===== src/rtl/result_sink.sv =====
// result_sink: captures the cpu result once per halt and serialises it as a
// byte stream. The frame is a header byte {3'b000, empty, trap}, followed by
// the eight result bytes when the captured stack was not empty.
// Byte order is set by LITTLE_ENDIAN.
// All outputs come straight from registers.
module result_sink #(
  parameter bit LITTLE_ENDIAN = 1'b1
) (
  input  logic        clk,
  input  logic        reset,
  input  logic [63:0] result,
  input  logic        result_empty,
  input  logic [3:0]  trap,
  output logic [7:0]  out_data,
  output logic        out_valid,
  input  logic        out_ready,
  output logic        busy,
  output logic        done
);

  typedef enum logic [1:0] {
    ST_IDLE = 2'd0,
    ST_HDR  = 2'd1,
    ST_DATA = 2'd2,
    ST_DONE = 2'd3
  } state_e;

  state_e      state_q;
  logic [2:0]  idx_q;
  logic [63:0] result_q;
  logic        empty_q;
  logic [3:0]  trap_q;
  logic [7:0]  data_q;
  logic        valid_q;
  logic        busy_q;
  logic        done_q;

  logic        hs_s;
  logic [2:0]  idx_d;
  logic [7:0]  first_byte_d;
  logic [7:0]  next_byte_d;

  // Byte at stream position idx of a 64-bit word, honouring the byte order.
  function automatic logic [7:0] pick_byte(input logic [63:0] word,
                                           input logic [2:0]  idx);
    logic [2:0] pos;
    if (LITTLE_ENDIAN) begin
      pos = idx;
    end else begin
      pos = 3'd7 - idx;
    end
    pick_byte = word[{pos, 3'b000} +: 8];
  endfunction

  // Handshake detection and the byte to present after the next handshake.
  always_comb begin
    hs_s         = valid_q & out_ready;
    idx_d        = idx_q + 3'd1;
    first_byte_d = pick_byte(result_q, 3'd0);
    next_byte_d  = pick_byte(result_q, idx_d);
  end

  // Frame FSM: capture on halt, header, data bytes, then hold done until re-arm.
  always_ff @(posedge clk) begin
    if (reset) begin
      state_q  <= ST_IDLE;
      idx_q    <= 3'd0;
      result_q <= 64'd0;
      empty_q  <= 1'b0;
      trap_q   <= 4'd0;
      data_q   <= 8'd0;
      valid_q  <= 1'b0;
      busy_q   <= 1'b0;
      done_q   <= 1'b0;
    end else begin
      case (state_q)
        ST_IDLE: begin
          if (trap != 4'd0) begin
            // Snapshot everything now; later input changes do not reach the frame.
            trap_q   <= trap;
            result_q <= result;
            empty_q  <= result_empty;
            idx_q    <= 3'd0;
            data_q   <= {3'b000, result_empty, trap};
            valid_q  <= 1'b1;
            busy_q   <= 1'b1;
            done_q   <= 1'b0;
            state_q  <= ST_HDR;
          end else begin
            data_q  <= 8'd0;
            valid_q <= 1'b0;
            busy_q  <= 1'b0;
            done_q  <= 1'b0;
          end
        end
        ST_HDR: begin
          if (hs_s) begin
            if (empty_q) begin
              data_q  <= 8'd0;
              valid_q <= 1'b0;
              busy_q  <= 1'b0;
              done_q  <= 1'b1;
              state_q <= ST_DONE;
            end else begin
              idx_q   <= 3'd0;
              data_q  <= first_byte_d;
              state_q <= ST_DATA;
            end
          end else begin
            // Stall: header byte and valid stay put.
            state_q <= ST_HDR;
          end
        end
        ST_DATA: begin
          if (hs_s) begin
            if (idx_q == 3'd7) begin
              idx_q   <= 3'd0;
              data_q  <= 8'd0;
              valid_q <= 1'b0;
              busy_q  <= 1'b0;
              done_q  <= 1'b1;
              state_q <= ST_DONE;
            end else begin
              idx_q  <= idx_d;
              data_q <= next_byte_d;
            end
          end else begin
            // Stall: current data byte and valid stay put.
            state_q <= ST_DATA;
          end
        end
        ST_DONE: begin
          if (trap == 4'd0) begin
            // cpu left the halted state: re-arm for the next halt.
            done_q  <= 1'b0;
            state_q <= ST_IDLE;
          end else begin
            done_q  <= 1'b1;
            state_q <= ST_DONE;
          end
        end
        default: begin
          state_q <= ST_IDLE;
          idx_q   <= 3'd0;
          data_q  <= 8'd0;
          valid_q <= 1'b0;
          busy_q  <= 1'b0;
          done_q  <= 1'b0;
        end
      endcase
    end
  end

  assign out_data  = data_q;
  assign out_valid = valid_q;
  assign busy      = busy_q;
  assign done      = done_q;

endmodule


===== config.mk =====
export PLATFORM = asap7
export DESIGN_NAME = result_sink
export DESIGN_NICKNAME = d
export VERILOG_FILES = /design/src/rtl/result_sink.sv
export SDC_FILE = /design/constraint.sdc
export NUM_CORES = 1
export LEC_CHECK = 0
export ABC_AREA = 1
export BUFFER_PORTS_ARGS = -buffer_cell BUFx4_ASAP7_75t_R
export CELL_PAD_IN_SITES_DETAIL_PLACEMENT = 2
export CELL_PAD_IN_SITES_GLOBAL_PLACEMENT = 2
export CORE_ASPECT_RATIO = 0.5
export CORE_UTILIZATION = 30
export CORNER = TC
export CTS_BUF_LIST = BUFx8_ASAP7_75t_R
export DETAILED_ROUTE_END_ITERATION = 12
export GPL_ROUTABILITY_DRIVEN = 0
export PLACE_DENSITY = 0.77
export SLEW_MARGIN = 5
export SYNTH_ARGS = -nofsm -noshare
export SYNTH_HDL_FRONTEND = slang
export SYNTH_SLANG_ARGS = --single-unit

===== constraint.sdc =====
# times in ps, capacitances in fF
create_clock -name clk -period 220 [get_ports clk]
set_input_delay 0 -clock clk [delete_from_list [all_inputs] [get_ports clk]]
set_output_delay 0 -clock clk [all_outputs]
set_load 1 [all_outputs]

# == Word-level counts from Yosys, hierarchy flattened ==
# Index checks and enable logic that the tools add are counted.
# classes
n_addsub,1
eq_ne,11
shift,1
n_mux,31
bitwise_logic,1
n_reduce_logical,10
# ops
op,count
$shiftx 64x7->8,1
$mux 8,4
$pmux 8 s3,1
$mux 3,5
$ne 2x2->1 const B,6
$mux 1,11
$mux 2,5
$reduce_and 5->1,2
$pmux 3 s3,1
$pmux 2 s4,1
$mux 5,1
$eq 2x2->1 const B,2
$logic_not 4->1,1
$pmux 1 s4,1
$reduce_and 2->1,2
$reduce_and 4->1,1
$reduce_bool 4->1,1
$add 3x1->3 const B,1
$eq 3x3->1 const B,1
$ne 3x3->1 const B,1
$pmux 1 s3,1
$reduce_and 3->1,1
$reduce_bool 3->1,1
$eq 2x1->1 const B,1
other kinds (2),2
# word_totals
ff_bits,80
out_inout_bits,11

# == Depth between registers and ports, before layout ==
# Gate-level depths: netlist (run 1).
# depth
depth_word,5
mapped_depth,8

# == Worst setup path before layout (run 1) ==
# OpenSTA, ideal clock, no wires.
# synth_timing
path_kind,register to register
start,register idx_q[0]
end,register data_q[1] (netlist: out_data[1])
setup_ps,20.6
t_arrival_ps,222.0
setup_slack_ps,-22.6
path_stages_with_launch,9
path_cell_list,DFFHQNx1 > BUFx6f > NAND2x2 > INVx3 > NOR2x2 > NAND2x1 > NAND3x1 > NAND2x1 > AOI21x1
# synth_between
elab_chain_len,5
elab_cells_between_ends,6
cone_classes,1 x add/sub; 1 x eq/ne; 1 x shift; 3 x mux
# synth_rtl
item,line,text
from (decl),29,logic [2:0] idx_q;
from (signal assigned),124,idx_q <= idx_d;
$add 3x1->3,58,idx_d = idx_q + 3'd1;
$shiftx 64x7->8,52,"pick_byte = word[{pos, 3'b000} +: 8];"
$mux 8 *,116,if (idx_q == 3'd7) begin
$mux 8 *,115,if (hs_s) begin
$pmux 8 s3 *,76,case (state_q)
to (signal assigned),84,"data_q <= {3'b000, result_empty, trap};"
to (signal assigned),106,data_q <= first_byte_d;
to (signal assigned),125,data_q <= next_byte_d;
to (decl),33,logic [7:0] data_q;
# Mark *: on every way between the ends. The rest lies on a longest branch, timed or not. The select of a mux whose other input is x is not followed.
# A chain may end at the register's enable or synchronous reset.

# == Worst setup path in the final report (run 1) ==
# layout_timing
start,register idx_q[0]
end,register data_q[3] (netlist: out_data[3])
# Same word-level chain as after synthesis.

==> results of run 1 <==
==> flip-flops by register name, summed over array words and instances, names as in the netlist <==
| name | cells |
|---|---|
| busy | 1 |
| out_data | 8 |
| empty_q | 1 |
| idx_q | 3 |
| state_q | 2 |
| result_q | 64 |
| done | 1 |
==> per-stage QoR <==
step / setup WS (ps) / std cells / power (mW) / utilization (%) / TNS [ps]
CTS: -13.8 / 743 / 1.34 / 44.1 / -550
detailed placement: -27.3 / 638 / 0.958 / 38.2 / -861
global route: -29.3 / 770 / 1.42 / 46.2 / -1269
global placement: -21.7 / 638 / 0.954 / 38.2 / -776
floorplan: -16.5 / 460 / 0.826 / - / -928
finish: -23.7 / 770 / 1.38 / 46.2 / -884
==> logic make-up (layout without fill, tap and decap cells) <==
group,count (synthesis),after routing,synth area share [%]
AOI/OAI and AO/OA,144,144,28.3
buffers and inverters,85,323,8.19
DFF,80,80,38.8
and+or+nand+nor,151,151,24.8
==> path summary, 6_finish.rpt <==
| kind | depth (start not counted) | endpoint | slack (ps) |
|---|---|---|---|
| setup / recovery | 8 | out_data[3] | -24 |
| hold / removal | 3 | result_q[5] | 1 |
| setup reg to reg | 8 | out_data[3] | -24 |
| hold reg to reg | 2 | out_data[6] | 67 |
==> worst register-to-register path: cells and delay by family (launching register included) <==
| kind | cells | stage delay [ps] |
|---|---|---|
| buffers and inverters | 2 | 54 |
| DFF | 1 | 65 |
| and+or+nand+nor | 5 | 100 |
| AOI/OAI and AO/OA | 1 | 14 |
==> timing repair <==
action,CTS,global route
resized for setup,47,40
hold buffers,73,15
setup endpoints to repair,77,80
hold endpoints to repair,75,15
cloned,9,5
setup buffers,7,7
pin swaps,10,15
==> Yosys cell counts <==
cell type / number / area share, %
NOR2x1: 25 / 3.6
OA22x2: 1 / 0.24
AND2x2: 3 / 0.44
AOI221x1: 1 / 0.34
AOI21x1: 22 / 4.3
NAND2x2: 3 / 0.73
DFFHQNx1: 80 / 39
OR3x1: 2 / 0.29
INVx2: 2 / 0.19
AO21x1: 12 / 1.7
NAND2x1: 91 / 13
BUFx6f: 2 / 0.48
AOI211x1: 3 / 0.87
OAI21x1: 13 / 2.5
OA21x2: 11 / 1.9
INVx3: 1 / 0.12
OA211x2: 66 / 13
AND3x1: 5 / 0.73
AOI22x1: 15 / 3.6
BUFx3: 2 / 0.29
INVx1: 53 / 3.9
NOR3x1: 8 / 2.1
BUFx4f: 3 / 0.58
NOR2x2: 4 / 0.97
BUFx2: 22 / 2.7
NAND3x1: 10 / 2.7
==> layout make-up <==
type,instances,share of cell area (%)
clock inverter,6,0.373
tap,72,2.34
clock buffer,10,1.95
timing repair buffer,251,28.6
sequential,80,26.0
inverter,56,3.04
multi-input combinational,295,37.7
==> power by group <==
group	switching (mW)	total (mW)	internal [mW]	leakage [nW]
sequential	0.0476	0.546	0.499	18.2
combinational	0.244	0.520	0.276	63.0
clock	0.155	0.316	0.161	2.67
total	0.447	1.38	0.936	83.9
==> layer usage <==
| metal | GRT usage [%] | vias up | part of all wire [%] |
|---|---|---|---|
| M7 | 0 | - | 0 |
| M6 | 0 | 0 | 0 |
| M5 | 2.67 | 0 | 3.8 |
| M4 | 1.99 | 70 | 5.1 |
| M3 | 14.5 | 198 | 48 |
| M2 | 19.5 | 2857 | 43 |
| M1 | - | 2020 | - |
==> impl_results.md, run 1 <==
- Status: finished with violations
- Violated checks: negative setup slack
- Hold Startpoint: result[5]
- Core area: 194 um^2
- Max cap viols: 0
- GRT Resource Usage Total: 7.89%
- Initial Util: 31.0%
- Global-route wire length before repair: 2.63 mm
- Final setup violation count: 78
- Crit path DAT: 286 ps
- FP Rows: 36
- CTS H-tree lvls: 3
- Crit-path max FO: 4
- Pwr/cell area: 15,400 mW/mm^2
- Most frequent cells in the layout: BUFx2, BUFx4, DFFHQNx1
- CP startpoint kind: register
- Max Slew Vio Count: 0
- Cell Area, Synth: 60.2 um^2
- Final worst slack: -23.7 ps
- WP buf/inv: 2
- Sequential share of the synthesized area: 38.8%
- CTS Buffer Depth: 2
- Critical path's largest stage delay: 65 ps
- Share of layout cells above drive strength 1: 56.7%
- Vias per cell: 6.68
- Worst slew margin: 70.5%
- Chip Height: 12.0 um
- Synth warnings: 1
- DP Wirelength: 1.18 mm
- Delay-heaviest family, CP: simple AND/OR/NAND/NOR gates
- Lkg Pwr: 83.9 nW
- # nets final: 765
- DR WL/cell: 2.48 um
- Number of global-route vias before repair: 4,969
- Crit end category: register
- CTS tree: built
- CP Class: register to register
- DRC Markers: 0
- Most common cell on crit path: NAND2x1
- M4 WL post-DR: 98 um
- Fin. Hold Viols: 0
- ANT nets after route: 0
- Layout fillers: 1,180
- Synthesized net count: 532
- Root buf cell: BUFx8
- Average cell area after synthesis: 0.131 um^2
- Total CTS buffers: 9
- FF+latch count, synth: 80
- Reg clk slew, reported paths: 18 ps
- First-pass detailed-route iteration total: 2
- Vias: 5,145
- Die area: 265 um^2
- FF+latch area: 23.3 um^2
- N_diodes: 0
- Commonest non-fill, non-tap cell in the layout: BUFx2
- WL M3: 910 um
- Unrepaired setup endpoints after global routing: yes
- Period utilization: 111%
- CP startpoint: idx_q[0]
- Final Cell Area: 89.8 um^2
- CP Cell Sequence: BUFx6f > NOR2x2 > NAND2x2 > BUFx3 > NAND2x1 > NAND3x1 > NAND2x1 > AOI21x1
- I/O pin total: 83
- Worst-Skew Late Latency: 55 ps
- DIE WIDTH: 22.0 um
- Least-Margin Pin Slew: 94.5 ps
- Worst VDD drop: 4.16 mV
- Distinct cells, synth: 26
- Post-synthesis cell count: 460
- RR Startpoint: idx_q[0]
- Worst hold slack: 1.19 ps
- Post-DP Area: 74.3 um^2
- Maximum clock frequency: 4.10 GHz
- Drt total wl: 1.91 mm
- Clk sinks: 80
- Final min period: 244 ps
- Initial DRC Count: 63
- Congestion Overflow GR: 0
- Crit path required time: 262 ps
- Area of the multi-input gates: 33.9 um^2
- Hold crit path type: primary input to register
- Slowest cell on the critical path: DFFHQNx1
- Pin count of the biggest net entering global routing: 71
- Wire length on M2: 826 um
- Area growth, synth to finish: 49.1%
- Clk_skew: 3.67 ps
- Port-buffer cells: 82
Power figures use the tool's default switching activity.
==> inputs of run 2 (changes only) <==
==> constraint.sdc (replaced) <==
# times in ps, capacitances in fF
create_clock -name clk -period 220 [get_ports clk]
set_input_delay 33 -clock clk [delete_from_list [all_inputs] [get_ports clk]]
set_output_delay 33 -clock clk [all_outputs]
set_load 1 [all_outputs]
==> run 2 against run 1 <==
  * The flow still finishes with violations (negative setup slack)
  * Sequential power is essentially flat
  * First-iteration DRC count grew 33%
  * Clock power shrank 2%
  * Combinational power shrank 7.1%
  * Sequential share of layout area grew 2.1 points
==> impl_results.md, run 2 (synthesis gave the netlist of run 1 again) <==
- Status: finished with violations
- Violated checks: negative setup slack
- Initial Util: 31.0% (unchanged)
- GRT Resource Usage Total: 7.30% (-0.59 points)
- Worst hold slack: 4.95 ps (+3.76 ps)
- Least-Margin Pin Slew: 96.5 ps (+2.03 ps)
- Period utilization: 109% (-1.8 points)
- Sw Share: 32.6% (+0.26 points)
- Final core occ: 42.7% (-3.5 points)
- # nets final: 678 (-11%)
- Vias per cell: 6.79 (+1.6%)
- Crit-path max FO: 5 (+1)
- Maximum clock frequency: 4.17 GHz (+1.6%)
- Commonest non-fill, non-tap cell in the layout: BUFx4
- I/O pin total: 83 (unchanged)
- Max cap viols: 0 (unchanged)
- Worst VDD drop: 4.05 mV (-2.6%)
- DRC Markers: 0 (unchanged)
- CTS tree: built
- Post-DP Area: 74.3 um^2 (+0.12%)
- CP Class: register to register
- Die area: 265 um^2 (unchanged)
- Worst-Skew Late Latency: 55 ps (about the same)
- Hold Buf Count CTS: 0 (-100%)
- Layout fillers: 1,144 (-3.1%)
- DR WL/cell: 2.42 um (-2.5%)
- DIE WIDTH: 22.0 um (unchanged)
- Crit path required time: 269 ps (+7 ps)
- Global-route wire length before repair: 2.42 mm (-8.1%)
- Dpl ws: -27.0 ps (+0.303 ps)
- Share of layout cells above drive strength 1: 49.9% (-6.8 points)
- Pwr/cell area: 16,100 mW/mm^2 (+4.7%)
- Lkg Pwr: 76.8 nW (-8.4%)
- Most frequent cells in the layout: BUFx4, DFFHQNx1, NAND2x1
- Reg clk slew, reported paths: 17 ps (about the same)
- DP Wirelength: 1.18 mm (-0.49%)
- Pin count of the biggest net entering global routing: 71 (unchanged)
- Crit end category: register
- Initial DRC Count: 84 (+33%)
- Chip Height: 12.0 um (unchanged)
- Total CTS buffers: 9 (unchanged)
- Flop pwr share: 40.6% (+1.1 points)
- Clk_skew: 3.58 ps (-0.0954 ps)
- CTS H-tree lvls: 3 (unchanged)
- Clk sinks: 80 (unchanged)
- Placed cell count: 639 (+0.16%)
- Number of flip-flops in the largest register: 64 (unchanged)
- Vias: 4,636 (-9.9%)
- Final Cell Area: 82.9 um^2 (-7.6%)
- N_diodes: 0 (unchanged)
- Sw Pwr: 436 uW (-2.4%)
- Final worst slack: -19.8 ps (+3.90 ps)
- Post-Layout Cell Count: 683 (-11%)
- Clock power frac: 23.3% (+0.4 points)
- Core area: 194 um^2 (unchanged)
- Root buf cell: BUFx8
- Worst slew margin: 69.8% (-0.64 points)
- Crit path DAT: 289 ps (+3 ps)
- CTS Buffer Depth: 2 (unchanged)
- FP Rows: 36 (unchanged)
- CP startpoint kind: register
- Congestion Overflow GR: 0 (unchanged)
- First-pass detailed-route iteration total: 5 (+3)
- Drt total wl: 1.65 mm (-14%)
- Final min period: 240 ps (-3.90 ps)
- Port-buffer cells: 82 (unchanged)
- Tot Pwr: 1.34 mW (-3.2%)
- Hold crit path type: primary input to register
- Final setup violation count: 74 (-5.1%)
- Largest Register: result_q
- Final setup TNS: -599 ps (+285 ps)
- Cell-internal power: 903 uW (-3.6%)
- Logic gate share of total power: 36.1% (-1.5 points)
- Number of global-route vias before repair: 4,637 (-6.7%)
- Area growth, synth to finish: 37.8%
- Max Slew Vio Count: 0 (unchanged)
- Fin. Hold Viols: 0 (unchanged)
- ANT nets after route: 0 (unchanged)
- Unrepaired setup endpoints after global routing: yes
-- run 2: worst max-delay path, cell delays in order (launching register included) --
cell and delay, ps:
DFFHQNx1 64, AND2x4 32, NAND2x2 23, BUFx3 27, BUFx6f 21, BUFx12f 21
NAND2x2 8, OA211x2 35
-- run 2: area by class of cell --
| cell class | instances | area, um^2 | share of cell area, % |
|---|---|---|---|
| inverter | 56 | 2.68 | 3.23 |
| sequential | 80 | 23.3 | 28.1 |
| clock buffer | 9 | 1.57 | 1.90 |
| timing repair buffer | 164 | 19.2 | 23.1 |
| clock inverter | 7 | 0.467 | 0.562 |
| multi-input combinational | 295 | 33.6 | 40.6 |
| tap | 72 | 2.10 | 2.53 |
-- run 2: what timing repair did --
| item | CTS | global route |
|---|---|---|
| setup endpoints to repair | 79 | 63 |
| gates resized for setup | 19 | 55 |
| gates cloned | 1 | 14 |
| pin swaps | 9 | 18 |
| endpoints found under the hold margin | 0 | 0 |
| setup buffers | 8 | 5 |
-- run 2: final timing paths --
check | start | endpoint | slack (ps) | cells after the start
hold reg to reg | done | done | 66 | 2
hold / removal | reset | busy | 5 | 2
setup reg to reg | state_q[1] | result_q[38] | -20 | 7
setup / recovery | state_q[1] | result_q[38] | -20 | 7
-- run 2: metal layers --
metal  GRT usage (%)  wire (um)
M6                 0          0
M5              2.46         69
M2              17.8        759
M3              13.4        733
M7                 0          0
M4              2.12         88
-- run 2: power by group through the flow --
stage / combinational (mW) / clock (mW) / sequential [mW]
finish: 0.483 / 0.311 / 0.544
global route: 0.503 / 0.329 / 0.547
detailed placement: 0.404 / 0 / 0.554
global placement: 0.401 / 0 / 0.554
CTS: 0.425 / 0.316 / 0.541
floorplan: 0.280 / 0 / 0.546
==> inputs of run 3 (changes only) <==
Settings changed: MAX_ROUTING_LAYER from default to M5.
==> run 3 against run 2 <==
  * The run still ends with negative setup slack unresolved
  * Setup slack improved by 2.1 ps
  * Combinational power rose by 0.8%
  * Die area did not move
  * Worst hold slack got worse by 1.9 ps
  * Critical path depth did not move
  * First-iteration DRC count rose by 29%
  * Non-clock buffer count rose by 3
  * Sequential share of layout area fell by 0.25 points
  * Critical path type unchanged
  * Critical endpoint is now result_q[55]
  * Highest routed layer unchanged
==> impl_results.md, run 3 (synthesis gave the netlist of run 1 again) <==
- Status: finished with violations
- Violated checks: negative setup slack
- Layout fillers: 1,133 (-0.96%)
- Maximum clock frequency: 4.21 GHz (+0.89%)
- DR WL/cell: 2.44 um (+0.95%)
- Core area: 194 um^2 (unchanged)
- Reg clk slew, reported paths: 17 ps (about the same)
- Number of global-route vias before repair: 4,619 (-0.39%)
- Area growth, synth to finish: 39.0%
- Congestion Overflow GR: 0 (unchanged)
- Global-route wire length before repair: 2.44 mm (+0.70%)
- Drt total wl: 1.67 mm (+1.4%)
- CTS H-tree lvls: 3 (unchanged)
- Tot Pwr: 1.35 mW (+0.48%)
- DRC Markers: 0 (unchanged)
- Lkg Pwr: 78.0 nW (+1.6%)
- CTS Buffer Depth: 2 (unchanged)
- Port-buffer cells: 82 (unchanged)
- Vias per cell: 6.75 (-0.50%)
- Unrepaired setup endpoints after global routing: yes
- Worst VDD drop: 4.29 mV (+5.8%)
- Crit path DAT: 286 ps (-3 ps)
- Commonest non-fill, non-tap cell in the layout: BUFx4
- CP startpoint kind: register
- Total CTS buffers: 9 (unchanged)
- Final setup violation count: 79 (+6.8%)
- # nets final: 681 (+0.44%)
- M4 WL post-DR: 89 um (+1.1%)
- DP Wirelength: 1.20 mm (+1.6%)
- Pwr/cell area: 16,100 mW/mm^2 (-0.40%)
- I/O pin total: 83 (unchanged)
- Most frequent cells in the layout: BUFx4, DFFHQNx1, OA211x2
- Period utilization: 108% (-0.96 points)
- GRT Resource Usage Total: 9.56% (+2.3 points)
- Pin count of the biggest net entering global routing: 71 (unchanged)
- WL M3: 758 um (+3.4%)
- Clk sinks: 80 (unchanged)
- DIE WIDTH: 22.0 um (unchanged)
- Post-Layout Cell Count: 686 (+0.44%)
- Largest Register: result_q
- Hold crit path type: primary input to register
- Crit end category: register
- Initial Util: 31.0% (unchanged)
- Worst slew margin: 70.2% (+0.40 points)
- Root buf cell: BUFx8
- FP Rows: 36 (unchanged)
- Worst-Skew Late Latency: 55 ps (about the same)
- Top Metal Used: M5
- Die area: 265 um^2 (unchanged)
- Max Slew Vio Count: 0 (unchanged)
- Chip Height: 12.0 um (unchanged)
- Placed cell count: 641 (+0.31%)
- Crit-path max FO: 5 (unchanged)
- Final min period: 238 ps (-2.11 ps)
- Vias: 4,633 (-0.065%)
- Wire length on M2: 756 um (-0.40%)
- N_diodes: 0 (unchanged)
- Least-Margin Pin Slew: 95.2 ps (-1.29 ps)
- First-pass detailed-route iteration total: 4 (-1)
- CP Class: register to register
- Initial DRC Count: 108 (+29%)
- Share of layout cells above drive strength 1: 51.5% (+1.5 points)
- Final worst slack: -17.7 ps (+2.11 ps)
- Clk_skew: 3.13 ps (-0.443 ps)
- ANT nets after route: 0 (unchanged)
- CTS tree: built
- Crit path required time: 268 ps (about the same)
- Fin. Hold Viols: 0 (unchanged)
- Number of flip-flops in the largest register: 64 (unchanged)
- Max cap viols: 0 (unchanged)
-- run 3: stage by stage --
step | utilization (%) | worst slack (ps) | setup TNS [ps] | cell area [um^2] | hold WS, ps
after CTS | 40.6 | -13.5 | -66.1 | 78.8 | 2.02
after floorplan | - | -16.5 | -928 | 60.5 | 42.7
after global placement | 38.3 | -22.4 | -597 | 74.5 | 62.9
after global routing | 43.1 | -24.4 | -1210 | 83.7 | 2.29
final | 43.1 | -17.7 | -862 | 83.7 | 3.05
after detailed placement | 38.3 | -29.4 | -835 | 74.5 | 63.1
-- run 3: area by class of cell --
cell class                 instances  area [um^2]  share of cell area (%)
clock inverter                     7        0.467                   0.558
inverter                          56         2.68                    3.21
tap                               72         2.10                    2.51
multi-input combinational        295         34.1                    40.8
sequential                        80         23.3                    27.9
clock buffer                       9         1.57                    1.88
timing repair buffer             167         19.4                    23.2
-- run 3: power breakdown --
part / total, mW / internal, mW / switching, mW
combinational: 0.487 / 0.256 / 0.231
clock: 0.311 / 0.149 / 0.162
sequential: 0.547 / 0.499 / 0.0482
-- run 3: worst paths after layout --
path | from | endpoint | slack [ps] | cells past startpoint
max reg2reg | state_q[0] | result_q[55] | -18 | 7
max | state_q[0] | result_q[55] | -18 | 7
min reg2reg | done | done | 68 | 2
min | reset | busy | 3 | 2
-- run 3: timing repair --
item	in CTS	in global routing
hold buffers	0	0
gates cloned	0	12
pin swaps	18	12
endpoints found under the setup margin	79	73
setup buffers	14	4
resized for setup	22	63
-- run 3: layer usage --
| metal | GRT usage, % | vias to the layer above |
|---|---|---|
| M7 | - | - |
| M6 | - | 0 |
| M5 | 2.34 | 0 |
| M4 | 2.25 | 74 |
| M3 | 13.4 | 185 |
| M2 | 18.0 | 2522 |
| M1 | - | 1852 |
-- run 3: worst max-delay path, stage by stage, from the launching register on --
cell and delay (ps):
DFFHQNx1 66, AND2x4 33, NAND2x2 26, BUFx6f 25, BUFx12f 17, BUFx12f 19, NAND2x2 8, OA211x2 34
